===== src/rtl/serial_adder.sv =====
// Multi-cycle adder/subtractor: consumes DIGIT bits of A/B per clock through a
// registered carry, and presents Sum/Carry/Overflow with a one-cycle done pulse.
module serial_adder #(
  parameter int WIDTH = 8,
  parameter int DIGIT = 1
) (
  input  logic             clk,
  input  logic             rst,
  input  logic             start,
  input  logic             Sub,
  input  logic [WIDTH-1:0] A,
  input  logic [WIDTH-1:0] B,
  input  logic             Cin,
  output logic             busy,
  output logic             done,
  output logic [WIDTH-1:0] Sum,
  output logic             Carry,
  output logic             Overflow
);

  localparam int N  = WIDTH / DIGIT;
  localparam int CW = (N > 1) ? $clog2(N) : 1;
  localparam logic [CW-1:0] LAST = CW'(N - 1);

  typedef enum logic {
    IDLE = 1'b0,
    RUN  = 1'b1
  } state_t;

  state_t           state_r;
  logic [WIDTH-1:0] a_r;
  logic [WIDTH-1:0] b_r;
  logic             carry_r;
  logic [CW-1:0]    cnt_r;
  logic [DIGIT-1:0] dsum_s;
  logic             dcout_s;
  logic             dcmsb_s;
  logic [WIDTH-1:0] a_nxt_s;
  logic [WIDTH-1:0] b_nxt_s;

  // Returns {carry out, carry into digit MSB, digit sum}.
  function automatic logic [DIGIT+1:0] digit_add(
    input logic [DIGIT-1:0] a,
    input logic [DIGIT-1:0] b,
    input logic             cin
  );
    logic [DIGIT:0] s;
    s = {1'b0, a} + {1'b0, b} + {{DIGIT{1'b0}}, cin};
    digit_add = {s[DIGIT], s[DIGIT-1] ^ a[DIGIT-1] ^ b[DIGIT-1], s[DIGIT-1:0]};
  endfunction

  // Add the current low digit of both operands with the registered carry.
  always_comb begin
    {dcout_s, dcmsb_s, dsum_s} = digit_add(a_r[DIGIT-1:0], b_r[DIGIT-1:0], carry_r);
  end

  // A's register doubles as the result register: each digit sum enters at the
  // top as the consumed operand digit leaves at the bottom.
  generate
    if (DIGIT < WIDTH) begin : g_shift
      assign a_nxt_s = {dsum_s, a_r[WIDTH-1:DIGIT]};
      assign b_nxt_s = {{DIGIT{1'b0}}, b_r[WIDTH-1:DIGIT]};
    end else begin : g_whole
      assign a_nxt_s = dsum_s;
      assign b_nxt_s = {WIDTH{1'b0}};
    end
  endgenerate

  // Control FSM, operand/carry datapath and registered result outputs.
  always_ff @(posedge clk or posedge rst) begin
    if (rst) begin
      state_r  <= IDLE;
      a_r      <= {WIDTH{1'b0}};
      b_r      <= {WIDTH{1'b0}};
      carry_r  <= 1'b0;
      cnt_r    <= {CW{1'b0}};
      busy     <= 1'b0;
      done     <= 1'b0;
      Sum      <= {WIDTH{1'b0}};
      Carry    <= 1'b0;
      Overflow <= 1'b0;
    end else begin
      done <= 1'b0;
      case (state_r)
        IDLE: begin
          if (start) begin
            a_r     <= A;
            b_r     <= Sub ? ~B : B;
            carry_r <= Sub ? ~Cin : Cin;
            cnt_r   <= {CW{1'b0}};
            busy    <= 1'b1;
            state_r <= RUN;
          end else begin
            state_r <= IDLE;
          end
        end
        RUN: begin
          a_r     <= a_nxt_s;
          b_r     <= b_nxt_s;
          carry_r <= dcout_s;
          cnt_r   <= cnt_r + CW'(1);
          if (cnt_r == LAST) begin
            Sum      <= a_nxt_s;
            Carry    <= dcout_s;
            Overflow <= dcmsb_s ^ dcout_s;
            busy     <= 1'b0;
            done     <= 1'b1;
            state_r  <= IDLE;
          end else begin
            state_r <= RUN;
          end
        end
        default: begin
          busy    <= 1'b0;
          state_r <= IDLE;
        end
      endcase
    end
  end

endmodule


===== config.mk =====
export PLATFORM = asap7
export DESIGN_NAME = serial_adder
export DESIGN_NICKNAME = d
export VERILOG_FILES = /design/src/rtl/serial_adder.sv
export SDC_FILE = /design/constraint.sdc
export NUM_CORES = 1
export LEC_CHECK = 0
export BUFFER_PORTS_ARGS = -buffer_cell BUFx2_ASAP7_75t_R
export CAP_MARGIN = 20
export CORE_ASPECT_RATIO = 0.6
export CORE_MARGIN = 1
export CORE_UTILIZATION = 45
export CORNER = WC
export DETAILED_ROUTE_END_ITERATION = 7
export PLACE_DENSITY = 0.73
export REMOVE_ABC_BUFFERS = 1
export SLEW_MARGIN = 40
export SYNTH_ARGS = -nofsm -noshare
export SYNTH_HDL_FRONTEND = slang
export SYNTH_SLANG_ARGS = --single-unit

===== constraint.sdc =====
# times in ps, capacitances in fF
create_clock -name clk -period 430 [get_ports clk]
set_input_delay 64.5 -clock clk [delete_from_list [all_inputs] [get_ports clk]]
set_output_delay 64.5 -clock clk [all_outputs]
set_load 1 [all_outputs]

==> flow_metrics.tcl, run 1 <==
set metrics [dict create \
    path_cells "OR4x1 > BUFx2 > AND2x2 > AOI21x1" \
    ys_ff_latch 33 \
    wirelength_um 420 \
    cts_hold_buf 0 \
    final-hold-violation-count 0 \
    synth_area_per_cell_um2 0.163 \
    synth_warnings 1 \
    reg2reg_to "Sum[2]$_DFFE_PP0P_" \
    final_nets 241 \
    skew_ps 8.74 \
    power_density_nw_per_um2 10900 \
    seq_area_frac_synth 0.501 \
    die_h_um 7.77 \
    gp_congestion 0.496 \
    p_leak_nw 252 \
    slowest_stage "DFFASRHQNx1" \
    vdd_drop_max_v 0.00444 \
    startpoint_type "register" \
    rsz0062_at_grt "false" \
    fin_crit_sh 0.806 \
    dp_hpwl_um 316 \
    slew_violations 0 \
    setup_violations 0 \
    grt_start_max_net_pins 34 \
    path_delay_family "flip-flops" \
    clock_path_buffers 2 \
    clkLatencyLatePin_ps 78 \
    ys_types 27 \
    htree_levels 2 \
    via_per_inst 6.18 \
    status "complete, no violations" \
    critPathCaptureType "register" \
    tns_ps 0 \
    drt-initial-drc-count 30 \
    path_max_fanout 12 \
    crit_buf_inv 1 \
    max_clock_freq_mhz 2880 \
    routed-via-count 1619 \
    cts_setup_buffers 0 \
    tightest_slew_ps 146 \
    hp-class "input pin to asynchronous set/reset pin" \
    track_usage 0.0629 \
    coreArea_um2 54.2 \
    timing.rr.start "state_r$_DFF_PP0_" \
    diodes 0 \
    period_needed_ps 347 \
    cp.arrival_ps 393 \
    relSlewSlack 0.545 \
    synth.cell_area_um2 25.0 \
    grt_pass1_vias 1520 \
    synth_cells 153 \
    cts.sinks 33 \
    path_depth 4 \
    worstPathRequired_ps 477 \
    row_count 21 \
    io_buffers 32 \
    cts_made_buffers 5 \
    crit_type "register to register" \
    maxCapViolCount 0 \
    wl_per_cell_um 1.60 \
    area_growth_pct 20.7 \
    fillCellCount 304 \
    drt-pass1-iter-count 3 \
    grt_pass1_wl_um 716 \
    r2r_cells 4 \
    route.detailed.drc 0 \
    cts_resized 0 \
    grt_overflow 0 \
    io_pins 33 \
    clk_pin_slew_ps 51 \
    cts_root_buf "BUFx2" \
    r2r_slack_ps 83 \
    setup.worst_path.start "state_r$_DFF_PP0_" \
    cts_tree "built" \
    max_stage_delay_ps 126 \
    die_width_um 11.6 \
    layout-drive-gt1-share 0.368 \
    die_area_um2 90.3 \
    cp-endpoint "Sum[2]$_DFFE_PP0P_" \
    initial_utilization 0.461 \
    hold_slack_ps 10.4 \
    detail-route-antenna-nets 0 \
]
state kept, by name, summed over array words and instances (netlist names), 3 cells and up:
register,count
b_r,8
cnt_r,3
Sum,8
a_r,8
cell families (layout without fill, tap and decap cells):
kind of cell,Yosys count,in the layout,share of synthesized area
AOI/OAI and AO/OA,41,41,0.221
and+or+nand+nor,34,34,0.122
DFF,33,33,0.501
buffers and inverters,33,68,0.0823
xor gates and xnor gates,10,10,0.0642
adders and majority gates,1,1,0.00817
other,1,33,0.00175
worst min-delay path by stage:
stage,to,start,depth (start not counted),slack (ps)
2_1_floorplan,b_r[7]$_DFFE_PP0P_,start,1,56
3_3_place_gp,b_r[6]$_DFFE_PP0P_,b_r[7]$_DFFE_PP0P_,1,90
3_5_place_dp,b_r[6]$_DFFE_PP0P_,b_r[7]$_DFFE_PP0P_,1,93
4_1_cts,Sum[7]$_DFFE_PP0P_,rst,2,13
5_1_grt,done$_DFF_PP0_,rst,2,11
6_report,Sum[7]$_DFFE_PP0P_,rst,2,10
area by class of cell:
type | count | area (µm²) | share of cell area
clock buffers | 8 | 0.846 | 0.0280
inverters | 23 | 1.05 | 0.0348
multi-input cells | 86 | 10.4 | 0.344
flip-flops and latches | 33 | 12.5 | 0.415
well taps | 42 | 1.22 | 0.0406
tie cells | 33 | 1.44 | 0.0479
repair buffers | 37 | 2.70 | 0.0895
through the flow:
step | power [mW] | instances | setup WS [ps] | utilization | instance area (µm²)
2_1_floorplan | 0.247 | 175 | -28.1 | - | 25.4
3_3_place_gp | 0.278 | 254 | 98.7 | 0.540 | 29.3
3_5_place_dp | 0.280 | 254 | 93.7 | 0.541 | 29.3
4_1_cts | 0.329 | 262 | 88.1 | 0.556 | 30.2
5_1_grt | 0.340 | 262 | 76.9 | 0.556 | 30.2
6_report | 0.328 | 262 | 83.3 | 0.556 | 30.2
where the power goes:
part	internal (mW)	switching (mW)
clock	0.0262	0.0236
sequential	0.122	0.0264
combinational	0.0666	0.0628
total	0.215	0.113
cells in the final DEF (no fill, tap or decap), drive strengths merged:
cell / n
AND2: 11
AND3: 8
AO21: 5
AO31: 1
AO32: 1
AOI21: 16
AOI221: 8
BUF: 45
DFFASRHQN: 33
FA: 1
INV: 23
NAND2: 9
NOR2: 2
OA21: 2
OA211: 7
OA31: 1
OR2: 2
OR3: 1
OR4: 1
TIEHI: 33
XNOR2: 9
XOR2: 1
metal layers:
layer,GRT usage,wire length (µm)
M3,0.113,190
M5,0.0131,11
M6,0,0
M7,0,0
M2,0.147,173
M4,0.0371,45
cell usage after synthesis, drive strengths merged:
master | n | area, µm²
TIEHI | 1 | 0.0437
OR3 | 1 | 0.0875
INV | 23 | 1.02
OA31 | 1 | 0.219
OA21 | 2 | 0.204
AOI21 | 16 | 1.87
AND2 | 11 | 1.02
OR2 | 2 | 0.175
OR4 | 1 | 0.102
NOR2 | 2 | 0.175
AO21 | 5 | 0.437
XOR2 | 1 | 0.160
XNOR2 | 9 | 1.44
OA211 | 7 | 0.816
BUF | 10 | 1.04
AO32 | 1 | 0.117
NAND2 | 9 | 0.787
AND3 | 8 | 0.700
AOI221 | 8 | 1.63
AO31 | 1 | 0.233
FA | 1 | 0.204
DFFASRHQN | 33 | 12.5
Power figures use the tool's default switching activity.
==> run 2: changes to the inputs <==
ABC_AREA = 1   (was unset)
PLACE_DENSITY = 0.72   (was 0.73)
clock period = 320 ps   (was 430 ps; I/O delays follow)
==> flow_metrics.tcl, run 2 <==
set metrics [dict create \
    track_usage 0.0598 \
    grt_pass1_wl_um 772 \
    period_needed_ps 312 \
    clkLatencyLatePin_ps 75 \
    synth_most_common_cell "INVx1" \
    synth_area_per_cell_um2 0.152 \
    status "complete, no violations" \
    die_h_um 8.19 \
    die_area_um2 101 \
    synthTopCellsByCount "36 x INVx1, 33 x DFFASRHQNx1, 27 x NAND2x1" \
    synth_comb_area_leader "simple AND/OR/NAND/NOR gates" \
    cts.sinks 33 \
    via_per_inst 5.57 \
    grt_overflow 0 \
    rsz0062_at_grt "true" \
    worstPathRequired_ps 364 \
    biggestRegsByFlops "Sum (8), a_r (8), b_r (8)" \
    path_max_fanout 2 \
    vdd_drop_max_v 0.00877 \
    crit_type "register to register" \
    relSlewSlack 0.530 \
    tns_ps 0 \
    yosysTopAreaCellShare 0.435 \
    m2_usage 0.161 \
    tightest_slew_ps 151 \
    gp_congestion 0.517 \
    seq_area_frac_synth 0.435 \
    grt_use_m3 0.0952 \
    async_reset_ff_frac 1.00 \
    final_cell_mix "60 x BUFx2, 33 x DFFASRHQNx1, 33 x TIEHIx1, 33 x INVx1, 26 x NAND2x1" \
    p_leak_nw 312 \
    cts_root_buf "BUFx2" \
    m4_usage 0.0297 \
    hp-class "input pin to register" \
    cts_made_buffers 5 \
    max_stage_delay_ps 95 \
    grt.busiest_layer "M2" \
    synth_fa_ha_area_frac 0.00710 \
    grt_pass1_vias 1663 \
    clock_path_buffers 2 \
    setup_violations 0 \
    wl_per_cell_um 1.43 \
    skew_ps 7.99 \
    synth_compound_area_frac 0.153 \
    htree_levels 2 \
    final_nets 302 \
    slowest_stage "DFFASRHQNx1" \
    maxCapViolCount 0 \
    synth_warnings 1 \
    finalWorstSetupSlack_ps 7.90 \
    place_worst_setup_slack_ps -10.1 \
    p_total_mw 0.503 \
    cp.arrival_ps 356 \
    area_growth_pct 24.2 \
    die_width_um 12.3 \
    initial_utilization 0.472 \
    synth_cells 189 \
    routed-via-count 1811 \
    coreArea_um2 60.9 \
    synth_xor_area_frac 0.0502 \
    ys_ff_latch 33 \
    final-hold-violation-count 0 \
    io_pins 33 \
    yosys.area.top_type "DFFASRHQNx1" \
    grt_start_max_net_pins 34 \
    cts_tree "built" \
    io_buffers 32 \
    max_clock_freq_mhz 3200 \
    crit_buf_inv 2 \
    row_count 22 \
    power_density_nw_per_um2 14100 \
    path_cells "INVx2 > FAx1 > INVx1 > NAND2x1 > NAND3x1" \
    wirelength_um 465 \
    path_delay_family "flip-flops" \
    fin_crit_sh 0.975 \
    detail-route-antenna-nets 0 \
    critPathCaptureType "register" \
    dp_hpwl_um 357 \
    drt-pass1-iter-count 2 \
    synth.cell_area_um2 28.7 \
    clk_pin_slew_ps 45 \
    layout.cells.most_common "BUFx2" \
    slew_violations 0 \
    layout-drive-gt1-share 0.359 \
    route.detailed.drc 0 \
    netlist_top_cells_area "DFFASRHQNx1 44%, NAND2x1 8.2%, OAI21x1 7.7%" \
    drt-initial-drc-count 55 \
    dp_cells 300 \
    diodes 0 \
    final_cells 325 \
    ys_types 24 \
    finish.utilization 0.586 \
    synth-simple-area-share 0.251 \
    synth-main-ff-cell "DFFASRHQNx1" \
    startpoint_type "register" \
]
==> run 2: cell count changes in the layout (fill, tap and decap cells not counted), sizes merged, moves of 9 or more <==
cell,previous run,this run
AOI21,16,7
BUF,45,68
INV,23,38
NAND2,9,37
NAND3,0,12
OAI21,0,19
XNOR2,9,0
==> run 2: worst min-delay path: cells and delay by family <==
| family | cells | cell delay, ps |
|---|---|---|
| simple gates | 2 | 36 |
| buf+inv | 1 | 24 |
==> run 2: final timing paths <==
| check | startpoint | to | slack [ps] | cells past startpoint |
|---|---|---|---|---|
| min reg2reg | busy$_DFFE_PP0P_ | busy$_DFFE_PP0P_ | 84 | 1 |
| max | b_r[0]$_DFFE_PP0P_ | a_r[7]$_DFFE_PP0P_ | 8 | 5 |
| max in group asynchronous | rst | a_r[4]$_DFFE_PP0P_ | 244 | 3 |
| min | A[7] | a_r[7]$_DFFE_PP0P_ | 6 | 3 |
| max reg2reg | b_r[0]$_DFFE_PP0P_ | a_r[7]$_DFFE_PP0P_ | 8 | 5 |
| min in group asynchronous | rst | Sum[5]$_DFFE_PP0P_ | 25 | 3 |
==> run 2: repair_timing <==
action                                  CTS  global route
endpoints found under the setup margin   24            18
setup buffers                             3             4
cloned                                    1             0
gates resized for setup                   1             3
endpoints found under the hold margin     8             1
hold buffers                              8             1
pin swaps                                 4             3
==> run 2: logic make-up (layout without fill, tap and decap cells) <==
family / after synthesis / in the layout
adders and majority gates: 1 / 1
xor gates and xnor gates: 9 / 9
AOI/OAI and AO/OA: 36 / 36
buffers and inverters: 47 / 106
other: 1 / 33
and+or+nand+nor: 62 / 63
DFF: 33 / 33
==> run 2: routing by layer <==
| metal | routed length [µm] | vias to the layer above |
|---|---|---|
| M7 | 0 | - |
| M1 | - | 722 |
| M4 | 53 | 13 |
| M5 | 11 | 0 |
| M2 | 205 | 980 |
| M6 | 0 | 0 |
| M3 | 195 | 96 |
==> run 2: area by class of cell <==
type	instances	area (µm²)
inverters	38	1.76
tie cells	33	1.44
multi-input cells	109	13.4
well taps	44	1.28
repair buffers	60	4.67
clock buffers	8	0.583
flip-flops and latches	33	12.5
fillers	359	25.3
==> run 2: through the flow <==
step / hold slack [ps] / instance area (µm²)
after floorplan: 56.4 / 28.9
after global placement: 83.9 / 33.6
after CTS: 1.07 / 35.1
after detailed placement: 84.2 / 33.6
after global routing: 1.05 / 35.7
final: 5.94 / 35.7
==> run 2: where the power goes <==
| group | switching, mW | internal [mW] |
|---|---|---|
| clock network | 0.0302 | 0.0195 |
| registers | 0.0228 | 0.148 |
| logic | 0.169 | 0.113 |
==> run 3: changes to the inputs <==
CORE_ASPECT_RATIO = 0.8   (was 0.6)
==> flow_metrics.tcl, run 3 (synthesis results as in run 2) <==
set metrics [dict create \
    vdd_drop_max_v 0.00442 \
    drt-initial-drc-count 33 \
    dp_hpwl_um 329 \
    power_density_nw_per_um2 13800 \
    setup_violations 0 \
    detail-route-antenna-nets 0 \
    cts_made_buffers 5 \
    clkLatencyLatePin_ps 75 \
    htree_levels 2 \
    grt_pass1_vias 1800 \
    grt_pass1_wl_um 758 \
    io_buffers 32 \
    track_usage 0.0577 \
    hold_depth 3 \
    final_nets 302 \
    path_max_fanout 5 \
    biggestRegsByFlops "Sum (8), a_r (8), b_r (8)" \
    hp-class "input pin to register" \
    routed-wl-m3_um 206 \
    status "complete, no violations" \
    dpl_cell_area_um2 33.9 \
    die_width_um 10.9 \
    hp-start "start" \
    die_area_um2 100 \
    rsz0062_at_grt "true" \
    routed-via-count 1778 \
    clk_pin_slew_ps 44 \
    p_leak_nw 309 \
    cts.sinks 33 \
    slowest_stage "DFFASRHQNx1" \
    reg2reg_to "Sum[4]$_DFFE_PP0P_" \
    maxCapViolCount 0 \
    route.detailed.drc 0 \
    tightest_slew_ps 149 \
    tns_ps 0 \
    period_needed_ps 318 \
    layout.cells.most_common "BUFx2" \
    area_growth_pct 25.0 \
    row_count 26 \
    cp.arrival_ps 365 \
    grt_start_max_net_pins 34 \
    min_to "busy$_DFFE_PP0P_" \
    wirelength_um 430 \
    crit_type "register to register" \
    wl_m4_um 30 \
    r2r_cells 4 \
    path_cells "BUFx2 > NOR3x1 > NAND3x1 > NAND2x2" \
    fillCellCount 350 \
    cts_root_buf "BUFx2" \
    max_clock_freq_mhz 3150 \
    skew_ps 7.16 \
    die_h_um 9.15 \
    grt_overflow 0 \
    relSlewSlack 0.533 \
    wl_per_cell_um 1.29 \
    gp_congestion 0.512 \
    wl_m2_um 176 \
    hold_slack_ps 11.8 \
    coreArea_um2 62.2 \
    startpoint_type "register" \
    critPathCaptureType "register" \
    fin_crit_sh 0.993 \
    worstPathRequired_ps 367 \
    final-hold-violation-count 0 \
    drt-pass1-iter-count 3 \
    initial_utilization 0.462 \
    diodes 0 \
    max_stage_delay_ps 115 \
    layout-drive-gt1-share 0.359 \
    r2r_slack_ps 2 \
    crit_buf_inv 1 \
    slew_violations 0 \
    io_pins 33 \
    p_total_mw 0.495 \
    final_cell_mix "62 x BUFx2, 33 x DFFASRHQNx1, 33 x TIEHIx1, 31 x INVx1, 27 x NAND2x1" \
    via_per_inst 5.34 \
    clock_path_buffers 2 \
    path_delay_family "simple AND/OR/NAND/NOR gates" \
    cts_tree "built" \
    timing.rr.start "cnt_r[0]$_DFFE_PP0P_" \
    post-route-cell-area_um2 35.9 \
]
[run 3: changes by cell type in the layout (fill, tap and decap cells not counted), sizes merged]
cell	previous run	this run
BUF	68	67
NOR3	1	2
[run 3: tightest hold or removal path: stages]
cell and delay, ps:
BUFx2 30, NAND2x2 23, OAI21x1 14
[run 3: through the flow]
step | setup slack, ps | std cells | util
finish | 2.17 | 333 | 0.578
global route | -3.65 | 333 | 0.578
CTS | 1.87 | 328 | 0.568
detailed placement | -0.704 | 308 | 0.545
global placement | 6.30 | 308 | 0.545
floorplan | -125 | 212 | -
[run 3: cell type report]
cell class / count / area [µm²] / share of cell area
repair buffers: 59 / 4.52 / 0.126
clock buffers: 8 / 0.583 / 0.0162
flip-flops and latches: 33 / 12.5 / 0.348
inverters: 38 / 1.81 / 0.0503
tie cells: 33 / 1.44 / 0.0402
well taps: 52 / 1.52 / 0.0422
multi-input cells: 110 / 13.5 / 0.377
[run 3: how the worst max path moves through the flow]
| stage | start | to | slack, ps | cells after the start |
|---|---|---|---|---|
| finish | cnt_r[0]$_DFFE_PP0P_ | Sum[4]$_DFFE_PP0P_ | 2 | 4 |
| global route | carry_r$_DFFE_PP0P_ | a_r[7]$_DFFE_PP0P_ | -4 | 5 |
| CTS | carry_r$_DFFE_PP0P_ | a_r[7]$_DFFE_PP0P_ | 2 | 5 |
| detailed placement | state_r$_DFF_PP0_ | cnt_r[2]$_DFFE_PP0P_ | -0.7 | 5 |
| global placement | state_r$_DFF_PP0_ | cnt_r[2]$_DFFE_PP0P_ | 6 | 5 |
| floorplan | state_r$_DFF_PP0_ | a_r[0]$_DFFE_PP0P_ | -125 | 4 |
[run 3: timing repair]
action                     CTS  global route
hold buffers                10             0
setup buffers                1             4
setup endpoints to repair    2            19
hold endpoints to repair    11             0
pin swaps                    1             3
resized for setup            0             6
gates cloned                 1             1
[run 3: where the power goes]
| part | switching [mW] | internal [mW] | leakage, nW |
|---|---|---|---|
| Clock | 0.0299 | 0.0195 | 7.54 |
| Combinational | 0.165 | 0.109 | 228 |
| Sequential | 0.0226 | 0.148 | 73.4 |
| Total | 0.218 | 0.277 | 309 |
[run 3: routing by layer]
layer | vias to the layer above | part of all wire | GRT usage
M7 | - | 0 | 0
M4 | 21 | 0.070 | 0.0211
M6 | 0 | 0 | 0
M3 | 80 | 0.48 | 0.112
M1 | 725 | - | -
M2 | 952 | 0.41 | 0.128
M5 | 0 | 0.040 | 0.0207
